## config.mk

```make
export PLATFORM = ihp-sg13g2
export DESIGN_NAME = rename_recovery_ctrl
export DESIGN_NICKNAME = d
export VERILOG_FILES = /design/src/rtl/rename_pkg.sv /design/src/rtl/rename_dirty_pick.sv /design/src/rtl/rename_recovery_ctrl.sv
export SDC_FILE = /design/constraint.sdc
export NUM_CORES = 1
export LEC_CHECK = 0
export BUFFER_PORTS_ARGS = -buffer_cell sg13g2_buf_4
export CAP_MARGIN = 40
export CORE_MARGIN = 17
export CORE_UTILIZATION = 47
export CTS_CLUSTER_SIZE = 4
export DETAILED_ROUTE_END_ITERATION = 12
export PLACE_DENSITY = 0.74
export RECOVER_POWER = 50
export SYNTH_ARGS = -nofsm -noshare
export SYNTH_HDL_FRONTEND = slang
export SYNTH_HIERARCHICAL = 1
export SYNTH_SLANG_ARGS = --single-unit
```

## constraint.sdc

```tcl
create_clock -name clk -period 9 [get_ports clk]
set_input_delay 0 -clock clk [delete_from_list [all_inputs] [get_ports clk]]
set_output_delay 0 -clock clk [all_outputs]
set_load 0.01 [all_outputs]
```

## src/rtl/rename_pkg.sv

```systemverilog
// rtl/rename_pkg.sv - shared constants and state encoding for rename-map recovery
package rename_pkg;
  localparam int ARCH_REGS = 32;
  localparam int PHY_REGS  = 64;
  localparam int LANES     = 4;
  localparam int AW        = 5;
  localparam int PW        = 6;

  typedef enum logic [1:0] {IDLE, WALK, FIXUP, RELEASE} state_t;
endpackage

```

## src/rtl/rename_dirty_pick.sv

```systemverilog
// rtl/rename_dirty_pick.sv - picks up to LANES lowest set bits of the dirty vector
module rename_dirty_pick
  import rename_pkg::*;
(
  input  logic [ARCH_REGS-1:0]        dirty,
  output logic [LANES-1:0][AW-1:0]    pick_idx,
  output logic [LANES-1:0]            pick_valid
);

  logic [ARCH_REGS-1:0] rem;

  // Each lane takes the lowest bit still left, then removes it for the next lane.
  always_comb begin
    rem        = dirty;
    pick_idx   = '0;
    pick_valid = '0;
    for (int k = 0; k < LANES; k++) begin
      for (int i = 0; i < ARCH_REGS; i++) begin
        if (rem[i] && !pick_valid[k]) begin
          pick_idx[k]   = AW'(i);
          pick_valid[k] = 1'b1;
        end
      end
      if (pick_valid[k]) rem[pick_idx[k]] = 1'b0;
    end
  end

endmodule

```

## src/rtl/rename_recovery_ctrl.sv

```systemverilog
// rtl/rename_recovery_ctrl.sv - restores speculative rename map from committed map after a flush
module rename_recovery_ctrl
  import rename_pkg::*;
(
  input  logic                  clk,
  input  logic                  rst_n,
  input  logic                  flush_req,
  input  logic                  commit_valid,
  input  logic [AW-1:0]         commit_rdst,
  input  logic [PW-1:0]         commit_phy,
  input  logic [PHY_REGS-1:0]   spec_mask,
  output logic [LANES*AW-1:0]   cmap_rd_idx,
  input  logic [LANES*PW-1:0]   cmap_rd_data,
  output logic [LANES-1:0]      smap_wr_en,
  output logic [LANES*AW-1:0]   smap_wr_idx,
  output logic [LANES*PW-1:0]   smap_wr_data,
  output logic                  free_rel_valid,
  output logic [PHY_REGS-1:0]   free_rel_mask,
  output logic                  rename_stall,
  output logic                  busy
);

  state_t                    state_q, state_d;
  logic [AW-1:0]             cnt_q, cnt_d;
  logic [ARCH_REGS-1:0]      dirty_q, dirty_d;
  logic [PHY_REGS-1:0]       rel_mask_q, rel_mask_d;
  logic [LANES-1:0][AW-1:0]  pick_idx, lane_idx;
  logic [LANES-1:0]          pick_valid, lane_en;
  logic                      commit_hit, sel_hit;

  rename_dirty_pick u_pick (
    .dirty      (dirty_q),
    .pick_idx   (pick_idx),
    .pick_valid (pick_valid)
  );

  assign commit_hit   = commit_valid && (commit_rdst != '0);
  assign rename_stall = flush_req | (state_q != IDLE);
  assign busy         = (state_q != IDLE);

  always_comb begin
    lane_idx = '0;
    lane_en  = '0;
    if (state_q == WALK) begin
      for (int k = 0; k < LANES; k++) begin
        lane_idx[k] = cnt_q + AW'(k);
        lane_en[k]  = (lane_idx[k] != '0);
      end
    end else if (state_q == FIXUP) begin
      lane_idx = pick_idx;
      lane_en  = pick_valid;
    end
  end

  // A commit landing on a lane being written is bypassed into that write.
  always_comb begin
    sel_hit = 1'b0;
    for (int k = 0; k < LANES; k++) begin
      cmap_rd_idx[k*AW +: AW]  = lane_idx[k];
      smap_wr_idx[k*AW +: AW]  = lane_idx[k];
      smap_wr_en[k]            = lane_en[k];
      smap_wr_data[k*PW +: PW] = '0;
      if (lane_en[k]) begin
        smap_wr_data[k*PW +: PW] = (commit_hit && commit_rdst == lane_idx[k]) ?
                                   commit_phy : cmap_rd_data[k*PW +: PW];
        if (commit_hit && commit_rdst == lane_idx[k]) sel_hit = 1'b1;
      end
    end
  end

  always_comb begin
    state_d        = state_q;
    cnt_d          = cnt_q;
    dirty_d        = dirty_q;
    rel_mask_d     = rel_mask_q;
    free_rel_valid = 1'b0;
    free_rel_mask  = '0;
    case (state_q)
      WALK: begin
        if (commit_hit && commit_rdst < cnt_q) dirty_d[commit_rdst] = 1'b1;
        cnt_d = cnt_q + AW'(LANES);
        if (cnt_q == AW'(ARCH_REGS - LANES))
          state_d = (dirty_d == '0) ? RELEASE : FIXUP;
      end
      FIXUP: begin
        for (int k = 0; k < LANES; k++)
          if (pick_valid[k]) dirty_d[pick_idx[k]] = 1'b0;
        if (commit_hit && !sel_hit) dirty_d[commit_rdst] = 1'b1;
        if (dirty_d == '0) state_d = RELEASE;
      end
      RELEASE: begin
        free_rel_valid = 1'b1;
        free_rel_mask  = rel_mask_q;
        rel_mask_d     = '0;
        state_d        = IDLE;
      end
      default: ;
    endcase
    // A new flush restarts the walk and folds its mask into any pending release.
    if (flush_req) begin
      state_d        = WALK;
      cnt_d          = '0;
      dirty_d        = '0;
      rel_mask_d     = (state_q == IDLE) ? spec_mask : (rel_mask_q | spec_mask);
      free_rel_valid = 1'b0;
      free_rel_mask  = '0;
    end
  end

  always_ff @(posedge clk or negedge rst_n) begin
    if (!rst_n) begin
      state_q    <= IDLE;
      cnt_q      <= '0;
      dirty_q    <= '0;
      rel_mask_q <= '0;
    end else begin
      state_q    <= state_d;
      cnt_q      <= cnt_d;
      dirty_q    <= dirty_d;
      rel_mask_q <= rel_mask_d;
    end
  end

endmodule

```

# Word level (Yosys, flattened, before mapping)
# Index checks and enable logic that the tools add are counted.
# word_totals
wordCells	630
ff_bits	103
input_bits	103
# classes
bitwise_logic	14
n_eq_ne	10
magnitude_cmp	11
reduce_logical	275
n_addsub	4
mux	312
# ops
op	n
32-bit two-way mux	15
5-bit two-way mux	66
64-bit two-way mux	5
32-bit AND	6
1-bit two-way mux	148
1-bit logical AND	136
4-bit two-way mux	34
32-bit NOT	4
1-bit zero test	125
32-bit zero test	2
32-bit bitwise OR	2
64-bit bitwise OR	1
32-bit case mux with 2 select lines	1
3-bit two-way mux	16
6-bit two-way mux	8
20-bit two-way mux	2
5-bit by 6-bit < comparator with 1-bit output (second input constant)	5
1-bit demux with 5-bit select	5
5-bit by 1-bit greater-or-equal comparator with 1-bit output (second input constant)	5
5-bit nonzero test	5
2-bit two-way mux	11
5-bit equality test	4
5-bit by 2-bit adder with 5-bit output (second input constant)	2
3-bit by 2-bit != test with 1-bit output (second input constant)	2
other kinds (13)	16

# Longest topological paths before layout
# Gate-level depths: netlist of run 1.
# depth
ltp_word	417
ltp_mapped	30
depth_no_buf	20

# Cells and area by module
# Netlist of run 1, hierarchy kept.
# by_module_without_submodules
module	cells_each	instances	area_each_um2
rename_recovery_ctrl	1095	1	14385.7
rename_dirty_pick	800	1	7484.9

# Worst setup path before layout of run 1
# OpenSTA, ideal clock, no wires.
# synth_path
path_type	register -> register
start	register dirty_q[11]
end	register dirty_q[2]
t_arrival_ps	3622
path_slack_ps	5253
stages_incl_launch_ff	28
n_path_buf	7
cell_sequence	dfrbpq_1 buf_16 nor4_2 nand4_1 buf_4 nor3_2 nand3_1 buf_4 a221oi_1 buf_4 a21oi_2 nor4_2 buf_2 nand4_1 nand2_2 a21oi_2 a221oi_1 nand3b_1 inv_1 o21ai_1 xnor2_1 nor4_1 a221oi_1 buf_2 and3_1 buf_8 a221oi_1 nor3_1
# synth_lines
element	line_no	rtl
start: declaration	rename_recovery_ctrl.sv:25	logic [ARCH_REGS-1:0] dirty_q, dirty_d;
start signal: assignment	rename_recovery_ctrl.sv:119	dirty_q <= dirty_d;

==> flow_summary.toml, run 1 <==
[run_status]
run_status = "complete, but fails checks"
violations = "max-fanout violations"

[drt]
wirelength_metal2_mm = 30.4
drc = 0
wire_per_inst_um = 33.8
drt-pass1-iter-count = 5
dr_total_vias = 16300
wirelength_mm = 73.2
routed_via_density = 7.53
ant_nets = 0
wl_metal3_mm = 34.2
metal4_length_mm = 7.70
drt-initial-drc-count = 2044

[synthesis]
syn_inst = 1895
netlist_top_cells_area = "dfrbpq_1 23%, nor3_1 9.0%, a21oi_1 6.8%, nor2_1 6.0%, buf_1 5.9%"
synth_area_sq_mm = 0.0219
yosys.area_share.simple = 0.410
synth_warnings = 4
synth.net_count = 1998
yosysSeqAreaShare = 0.226
avgSynthCellArea_sq_um = 11.5
synth_compound_area_frac = 0.217
synth_seq_cells = 101
synth_comb_area_leader = "simple AND/OR/NAND/NOR gates"
synth_mux_area_frac = 0.0191
synth_xor_area_frac = 0.0159
yosysTopAreaCell = "dfrbpq_1"
synth_top_area_frac = 0.226
synth.distinct_cells = 37

[timing]
tightest_slew_ps = 838
clock_skew_ps = 6.17
timing.hold.ws_ps = 17.5
timing.final.max_slew_violations = 0
clock.fmax_ghz = 0.175
setup_violations = 0
timing.final.crit_share = 0.634
fin_setup_tns_ps = 0
slew_headroom = 0.666
rsz0062_at_grt = "false"
finalCriticalPeriod_ps = 5710
fanout_violations = 1
hold_violations = 0

[run]
drv_cap = 0

[setup_path]
cp.arrival_ps = 5860
worst_setup_path_end_kind = "register"
crit_chain = "buf_1, buf_1, or2_1, a221oi_1, or2_1, nand3_1, a221oi_1, nand4_1, nor3_1, a221oi_1, nor3_2, a22oi_1, a221oi_1, nand3b_1, inv_1, o21ai_1, xnor2_1, nor4_1, a221oi_1, and3_1, a221oi_1, nor3_1"
cpMostUsedCell = "a221oi_1"
timing.rr.start = "dirty_q[5]"
critPathMaxFanout = 8
cp_num_buf_inv = 3
worst_path_max_delay_cell = "nand4_1"
crit_path_start_kind = "register"
cp_slowest_stage_delay_ps = 600
crit_family = "simple AND/OR/NAND/NOR gates"
cp.required_ps = 9150
startpoint = "dirty_q[5]"
worstSetupPathType = "reg -> reg"

[min_path]
min_from = "flush_req"
hold_path.class = "in -> reg"

[global_route]
grt_max_degree = 17
grt_pass1_vias = 15400
track_usage = 0.151
grt_remaining_overflow = 0
grt_pass1_wl_mm = 110
antenna_found_initial = 0

[die]
num_rows = 56
start_util = 0.481
taps = 0
coreArea_sq_mm = 0.0455
die_area_sq_mm = 0.0624
ioPinCount = 238
die_w_um = 250
die_height_um = 250

[place]
port_buffers = 237
gp_congestion = 0.674
dpl.hpwl_mm = 57.6

[layout]
multi_input_area_sq_mm = 0.0145
drive_gt1_frac = 0.118
fill_cells = 2530
diodes = 0
areaGrowthSynthToFinish_pct = 20.2
finalNetCount = 2257
regArea_sq_mm = 0.00495

[clock_network]
cts_tree = "built"
insertion_delay_ps = 300
clock-sinks = 101
numCtsBuffers = 17
cts_max_level = 4
cts_root_buf = "buf_8"
clk_pin_slew_ps = 30
cts_setup_buffers = 0
clockBufferDepth = 2

[pwr]
powerDensity_mw_per_mm2 = 113
leakagePower_nw = 1380
ir_drop_mv = 3.91
[stage by stage]
step	area [sq um]	setup slack (ps)	std cells	utilization	total power [mW]
after floorplan	21900	5250	1895	-	1.95
after global placement	24500	3840	2070	0.539	2.44
after detailed placement	24500	3620	2070	0.539	2.47
after CTS	26400	3600	2163	0.580	2.90
after global routing	26300	2970	2163	0.577	3.11
final	26300	3290	2163	0.577	2.98
[area by class of cell]
class                      instances  share of cell area
multi-input combinational       1491               0.551
timing repair buffer             480               0.217
sequential                       101               0.188
clock buffer                      17              0.0285
inverter                          63              0.0130
clock inverter                    11             0.00228
[flip-flops by register name, indices dropped and copies added (netlist names)]
signal,flops
state_q,2
cnt_q,3
rel_mask_q,64
dirty_q,32
[logic make-up after synthesis]
| kind of cell | after synthesis |
|---|---|
| AO/OA/AOI/OAI | 455 |
| XOR/XNOR | 24 |
| buffers and inverters | 303 |
| flip-flops | 101 |
| multiplexers | 23 |
| AND/OR/NAND/NOR | 989 |
[cells in the mapped netlist]
master    count
or3_1         7
nor2b_2       1
a21oi_1     163
nor2_2        1
or4_1        12
a21o_1       29
xnor2_1      18
nand2b_1     49
and3_1       18
buf_8         7
and4_1        7
nor3_2        4
buf_16        2
nand2_2       2
mux2_1       23
nand3b_1     16
or2_1        26
buf_2        42
dfrbpq_1    101
xor2_1        6
and2_1      124
nor3_1      218
nand2_1     133
nor4_1       71
nand2b_2      1
a21oi_2       4
buf_1       178
nand4_1      45
inv_1        63
nor2_1      182
o21ai_1     132
nor2b_1      18
a22oi_1      52
buf_4        11
nor4_2        5
nand3_1      49
a221oi_1     75
[cells in the final DEF, fill, tap and decap left out, drive strengths merged, types with 12 or more instances in the layout]
master	instances
or4	12
a21o	29
dfrbpq	101
mux2	23
nand3b	16
nor4	76
xnor2	18
a221oi	75
and3	18
dlygate4sd3	65
o21ai	132
or2	26
nor2b	19
nand2b	50
buf	430
nor2	183
nand2	135
nand4	45
nand3	49
a22oi	52
nor3	222
a21oi	167
and2	124
inv	74
[power by group]
part / internal (mW) / switching (mW)
logic: 0.569 / 1.18
registers: 0.751 / 0.0653
clock network: 0.270 / 0.137
total: 1.59 / 1.39
[path summary, 6_finish.rpt]
kind	slack (ps)	cells past startpoint	to
setup / recovery	3290	22	dirty_q[21]
hold / removal	20	3	cnt_q[3]
setup reg to reg	3290	22	dirty_q[21]
hold reg to reg	290	2	rel_mask_q[52]
max in group asynchronous	7750	6	dirty_q[0]
min in group asynchronous	340	2	rel_mask_q[44]
[routing by layer]
metal,track usage,vias up,share of wire
Metal3,0.251,1271,0.47
Metal5,0.00257,-,0.012
Metal2,0.347,7571,0.42
Metal4,0.0125,98,0.11
Metal1,-,7338,-
[worst min-delay path: cells and delay by family]
kind / cells / cell delay, ps
buffers and inverters: 2 / 220
and+or+nand+nor: 1 / 60
[repair_timing]
action,CTS,global route
hold endpoints to repair,66,0
hold buffers,65,0
gates resized for setup,0,0
(Power assumes the default switching activity.)
==> run 2, diff against run 1 <==
==> constraint.sdc (replaced) <==
create_clock -name clk -period 5.6 [get_ports clk]
set_input_delay 0 -clock clk [delete_from_list [all_inputs] [get_ports clk]]
set_output_delay 0 -clock clk [all_outputs]
set_load 0.01 [all_outputs]
==> run 2 against run 1 <==
Compared with the run above: the run still ends with max-fanout violations unresolved; utilization rose by 0.31 points; sequential power rose by 61%; largest cell class unchanged; design area rose by 0.53%; via count barely moved; sequential share of layout area fell by 0.10 points; hold slack improved by 30 ps; register-to-register slack got worse by 2900 ps.
==> flow_summary.toml, run 2 (synthesized netlist as in run 1, its figures left out) <==
[place]
dpl.hpwl_mm = 56.2
gp_congestion = 0.643
dp.cells = 2068
port_buffers = 237

[setup_path]
startpoint = "dirty_q[2]"
timing.rr.start = "dirty_q[2]"
critPathMaxFanout = 8
r2r_end = "dirty_q[19]"
cp.required_ps = 5600
crit_path_start_kind = "register"
worst_path_max_delay_cell = "a221oi_1"
r2r_slack_ps = 440
worstSetupPathType = "reg -> out"
cp_slowest_stage_delay_ps = 370
cp.arrival_ps = 5220
worst_setup_path_end_kind = "output port"
reg2regPathDepth = 22
crit_chain = "buf_1, nor4_2, nand4_1, nor3_2, nand3_1, a221oi_1, buf_1, nor2_2, nor3_1, a221oi_1, nor3_2, a22oi_1, a221oi_1, nand3b_1, inv_1, o21ai_1, xnor2_1, nor4_1, and2_1, buf_1, nand2_1, a21oi_1, buf_4"

[drt]
ant_nets = 0
drt-initial-drc-count = 2071
routed_via_density = 7.48
wire_per_inst_um = 33.3
drt-pass1-iter-count = 6
wirelength_mm = 72.4
drc = 0
dr_total_vias = 16300

[layout]
layout_common_cells = "218 x nor3_1, 218 x buf_4, 199 x buf_1"
diodes = 0
regMostFlops = "rel_mask_q"
layout.cells.non_filler = 2176
fill_cells = 2539
finalNetCount = 2270
drive_gt1_frac = 0.117
areaGrowthSynthToFinish_pct = 20.8
largest_reg_flops = 64
top_regs = "rel_mask_q x64, dirty_q x32, cnt_q x3"

[timing]
fin_setup_tns_ps = 0
hold_violations = 0
slew_headroom = 0.682
setup_violations = 0
fanout_violations = 1
timing.final.crit_share = 0.931
finalCriticalPeriod_ps = 5220
clock.fmax_ghz = 0.192
tightest_slew_ps = 797
clock_skew_ps = 3.08
rsz0062_at_grt = "false"
timing.final.max_slew_violations = 0

[die]
taps = 0
die_height_um = 250
coreArea_sq_mm = 0.0455
ioPinCount = 238
die_area_sq_mm = 0.0624
die_w_um = 250
start_util = 0.481
num_rows = 56

[run]
drv_cap = 0

[run_status]
run_status = "complete, but fails checks"
violations = "max-fanout violations"

[clock_network]
cts_tree = "built"
clock-sinks = 101
cts_root_buf = "buf_8"
clk_pin_slew_ps = 30
cts_max_level = 4
clockBufferDepth = 2
cts_resized = 0
insertion_delay_ps = 300
numCtsBuffers = 17

[global_route]
track_usage = 0.148
grt_max_degree = 17
antenna_found_initial = 0
grt_remaining_overflow = 0
grt_pass1_vias = 15100
grt_pass1_wl_mm = 108

[pwr]
powerDensity_mw_per_mm2 = 182
leakagePower_nw = 1370
ir_drop_mv = 3.71

[min_path]
hold_path.class = "in -> reg"
min_from = "commit_rdst[4]"
min_path_cells = 4
hold-path-endpoint = "dirty_q[1]"
run 2: cell count changes in the layout (fill, tap and decap cells not counted), sizes merged:
| cell | change |
|---|---|
| dlygate4sd2 | +4 |
| buf | +5 |
| dlygate4sd3 | +4 |
run 2: worst max-delay path by stage:
stage | slack [ps] | endpoint | cells after the start
3_3_place_gp | 570 | dirty_q[2] | 22
5_1_grt | 9 | smap_wr_data[22] | 23
4_1_cts | 290 | smap_wr_data[17] | 22
6_report | 380 | smap_wr_data[22] | 23
3_5_place_dp | 330 | dirty_q[19] | 22
2_1_floorplan | 1850 | dirty_q[2] | 27
run 2: metal layers:
| metal | track usage | vias to the layer above | wire, um |
|---|---|---|---|
| Metal2 | 0.344 | 7653 | 30500 |
| Metal5 | 0.000949 | - | 472 |
| Metal3 | 0.247 | 1204 | 34000 |
| Metal1 | - | 7347 | - |
| Metal4 | 0.0102 | 75 | 7450 |
run 2: cell type report:
cell class | count | area, sq um | area share
clock buffers | 17 | 749 | 0.0284
clock inverters | 11 | 59.9 | 0.00227
inverters | 63 | 343 | 0.0130
multi-input cells | 1491 | 14500 | 0.548
flip-flops and latches | 101 | 4950 | 0.187
repair buffers | 493 | 5830 | 0.221
run 2: through the flow:
stage | cell area [sq um] | worst slack [ps] | util | power (mW) | hold slack, ps
after global placement | 24500 | 567 | 0.538 | 3.94 | 165
after CTS | 26400 | 293 | 0.581 | 4.66 | 30.0
after detailed placement | 24500 | 334 | 0.538 | 3.96 | 167
final | 26400 | 385 | 0.581 | 4.81 | 47.2
after global routing | 26400 | 8.76 | 0.581 | 5.02 | 41.7
after floorplan | 21900 | 1850 | - | 3.14 | 97.0
run 2: worst max-delay path: cells and delay by family (launching register included):
kind	cells	cell delay, ps
flops	1	220
simple gates	11	2610
compound gates	6	1140
buf+inv	5	800
xor+xnor	1	130
run 2: what timing repair did:
action | in CTS | in global routing
setup endpoints to repair | 0 | 42
endpoints found under the hold margin | 70 | 0
setup buffers | 0 | 11
hold buffers | 69 | 0
run 2: where the power goes:
group	total, mW	internal [mW]	switching [mW]
clock	0.658	0.434	0.223
combinational	2.84	0.945	1.90
sequential	1.31	1.21	0.108
total	4.81	2.59	2.23
==> run 3, diff against run 2 <==
==> constraint.sdc (replaced) <==
create_clock -name clk -period 5.6 [get_ports clk]
set_input_delay 0 -clock clk [delete_from_list [all_inputs] [get_ports clk]]
set_output_delay 0 -clock clk [all_outputs]
set_load 0.1 [all_outputs]
==> run 3 against run 2 <==
Compared with the run above: the run still ends with max-fanout violations unresolved; via count hardly changed; utilization shrank 0.11 points; sequential share of layout area hardly changed; register-to-register slack got worse by 190 ps; sequential cell count unchanged; fmax down 2.6%; clock-buffer cell count did not move; cell count decreased by 0.14%; largest power group unchanged; critical endpoint is now dirty_q[26]; design area is 0.19% lower; highest routed layer unchanged; clock skew up 2.5 ps.
==> flow_summary.toml, run 3 (synthesized netlist as in run 1, its figures left out) <==
[die]
start_util = 0.481
die_height_um = 250
die_w_um = 250
die_area_sq_mm = 0.0624
taps = 0
coreArea_sq_mm = 0.0455
ioPinCount = 238
num_rows = 56

[pwr]
pwr-share-comb = 0.628
intPower_mw = 2.59
switching_share = 0.512
seq_power_share = 0.248
ir_drop_mv = 4.88
powerDensity_mw_per_mm2 = 201
clkPwrFrac = 0.124
leakagePower_nw = 1380
power_switching_mw = 2.72

[clock_network]
insertion_delay_ps = 300
cts_resized = 0
clock-sinks = 101
clockBufferDepth = 2
cts_max_level = 4
numCtsBuffers = 17
cts_tree = "built"
cts_root_buf = "buf_8"
clk_pin_slew_ps = 30

[layout]
mostFrequentLayoutCell = "buf_4"
top_regs = "rel_mask_q x64, dirty_q x32, cnt_q x3"
areaGrowthSynthToFinish_pct = 20.6
drive_gt1_frac = 0.119
layout_common_cells = "224 x buf_4, 218 x nor3_1, 200 x buf_1"
diodes = 0
fill_cells = 2539
finalNetCount = 2267
largest_reg_flops = 64
regMostFlops = "rel_mask_q"

[setup_path]
critPathMaxFanout = 8
cp.required_ps = 5750
cp.arrival_ps = 5510
worstSetupPathType = "reg -> reg"
worst_setup_path_end_kind = "register"
crit_path_start_kind = "register"

[timing]
fin_setup_tns_ps = 0
rsz0062_at_grt = "false"
clock.fmax_ghz = 0.187
fanout_violations = 1
finalCriticalPeriod_ps = 5350
setup_ws_ps = 246
hold_violations = 0
slew_headroom = 0.667
timing.final.max_slew_violations = 0
timing.final.crit_share = 0.956
clock_skew_ps = 5.53
tightest_slew_ps = 836
setup_violations = 0

[drt]
drt-pass1-iter-count = 8
wirelength_mm = 72.6
drc = 0
wire_per_inst_um = 33.4
drt-initial-drc-count = 1800
dr_total_vias = 16300
ant_nets = 0
routed_via_density = 7.48

[global_route]
antenna_found_initial = 0
grt_max_degree = 17
track_usage = 0.148
grt_pass1_wl_mm = 108
grt_pass1_vias = 15200
grt_remaining_overflow = 0

[min_path]
hold_path.class = "in -> reg"

[run]
drv_cap = 0

[place]
dpl.hpwl_mm = 56.6
gp_congestion = 0.646
port_buffers = 237
dpl_worst_slack_ps = 476

[run_status]
run_status = "complete, but fails checks"
violations = "max-fanout violations"
[run 3: cell count changes in the layout (fill, tap and decap cells not counted)]
cell	delta
buf_4	+6
dlygate4sd2_1	-6
dlygate4sd3_1	-3
buf_1	+1
buf_2	-1
[run 3: final timing paths]
path | slack [ps] | depth (start not counted) | start | to
worst max register to register | 250 | 22 | dirty_q[5] | dirty_q[26]
worst min register to register | 290 | 2 | rel_mask_q[46] | rel_mask_q[46]
min in group asynchronous | 350 | 2 | rst_n | rel_mask_q[59]
max in group asynchronous | 4150 | 6 | rst_n | dirty_q[23]
worst max-delay path | 250 | 22 | dirty_q[5] | dirty_q[26]
worst min-delay path | 50 | 4 | commit_rdst[1] | dirty_q[9]
[run 3: worst max-delay path: stages, from the launching register on]
cell and delay (ps):
dfrbpq_1 200, buf_1 170, nor4_2 280, nand4_1 330
nor3_2 320, nand3_1 340, a221oi_1 270, buf_1 240
nor2_2 140, nor4_2 220, buf_1 190, nand4_1 230
nand2_2 90, a21oi_2 80, a221oi_1 190, nand4_1 470
nand3_1 130, a21o_1 140, a21oi_1 70, a221oi_1 380
and3_1 390, a221oi_1 160, nor3_1 160
[run 3: power by group through the flow]
| stage | logic, mW | registers (mW) | clock network (mW) |
|---|---|---|---|
| after floorplan | 2.37 | 1.26 | 0 |
| after global placement | 3.12 | 1.31 | 0 |
| after detailed placement | 3.15 | 1.31 | 0 |
| after CTS | 3.19 | 1.31 | 0.656 |
| after global routing | 3.51 | 1.33 | 0.686 |
| final | 3.33 | 1.31 | 0.659 |
[run 3: metrics by stage]
step                hold WS [ps]  instances  power [mW]  cell area, sq um   util
global placement             161       2073        4.43             24500  0.539
CTS                         29.8       2167        5.15             26400  0.581
floorplan                   97.0       1895        3.64             21900      -
global route                37.2       2173        5.52             26400  0.579
detailed placement           164       2073        4.46             24500  0.539
finish                      47.1       2173        5.31             26400  0.579
[run 3: layer usage]
| layer | wire (um) | vias up | GRT usage | part of all wire |
|---|---|---|---|---|
| Metal5 | 594 | - | 0.00179 | 0.0082 |
| Metal4 | 7350 | 64 | 0.00946 | 0.10 |
| Metal3 | 34000 | 1203 | 0.250 | 0.47 |
| Metal2 | 30700 | 7646 | 0.338 | 0.42 |
| Metal1 | - | 7351 | - | - |
[run 3: layout make-up]
type / instances / area, sq um / share of cell area
multi-input combinational: 1491 / 14500 / 0.550
sequential: 101 / 4950 / 0.188
clock inverter: 11 / 59.9 / 0.00227
inverter: 63 / 343 / 0.0130
timing repair buffer: 490 / 5780 / 0.219
clock buffer: 17 / 749 / 0.0284
[run 3: timing repair]
item,in CTS,in global routing
hold buffers,66,0
setup endpoints to repair,0,39
setup buffers,0,6
endpoints found under the hold margin,71,0
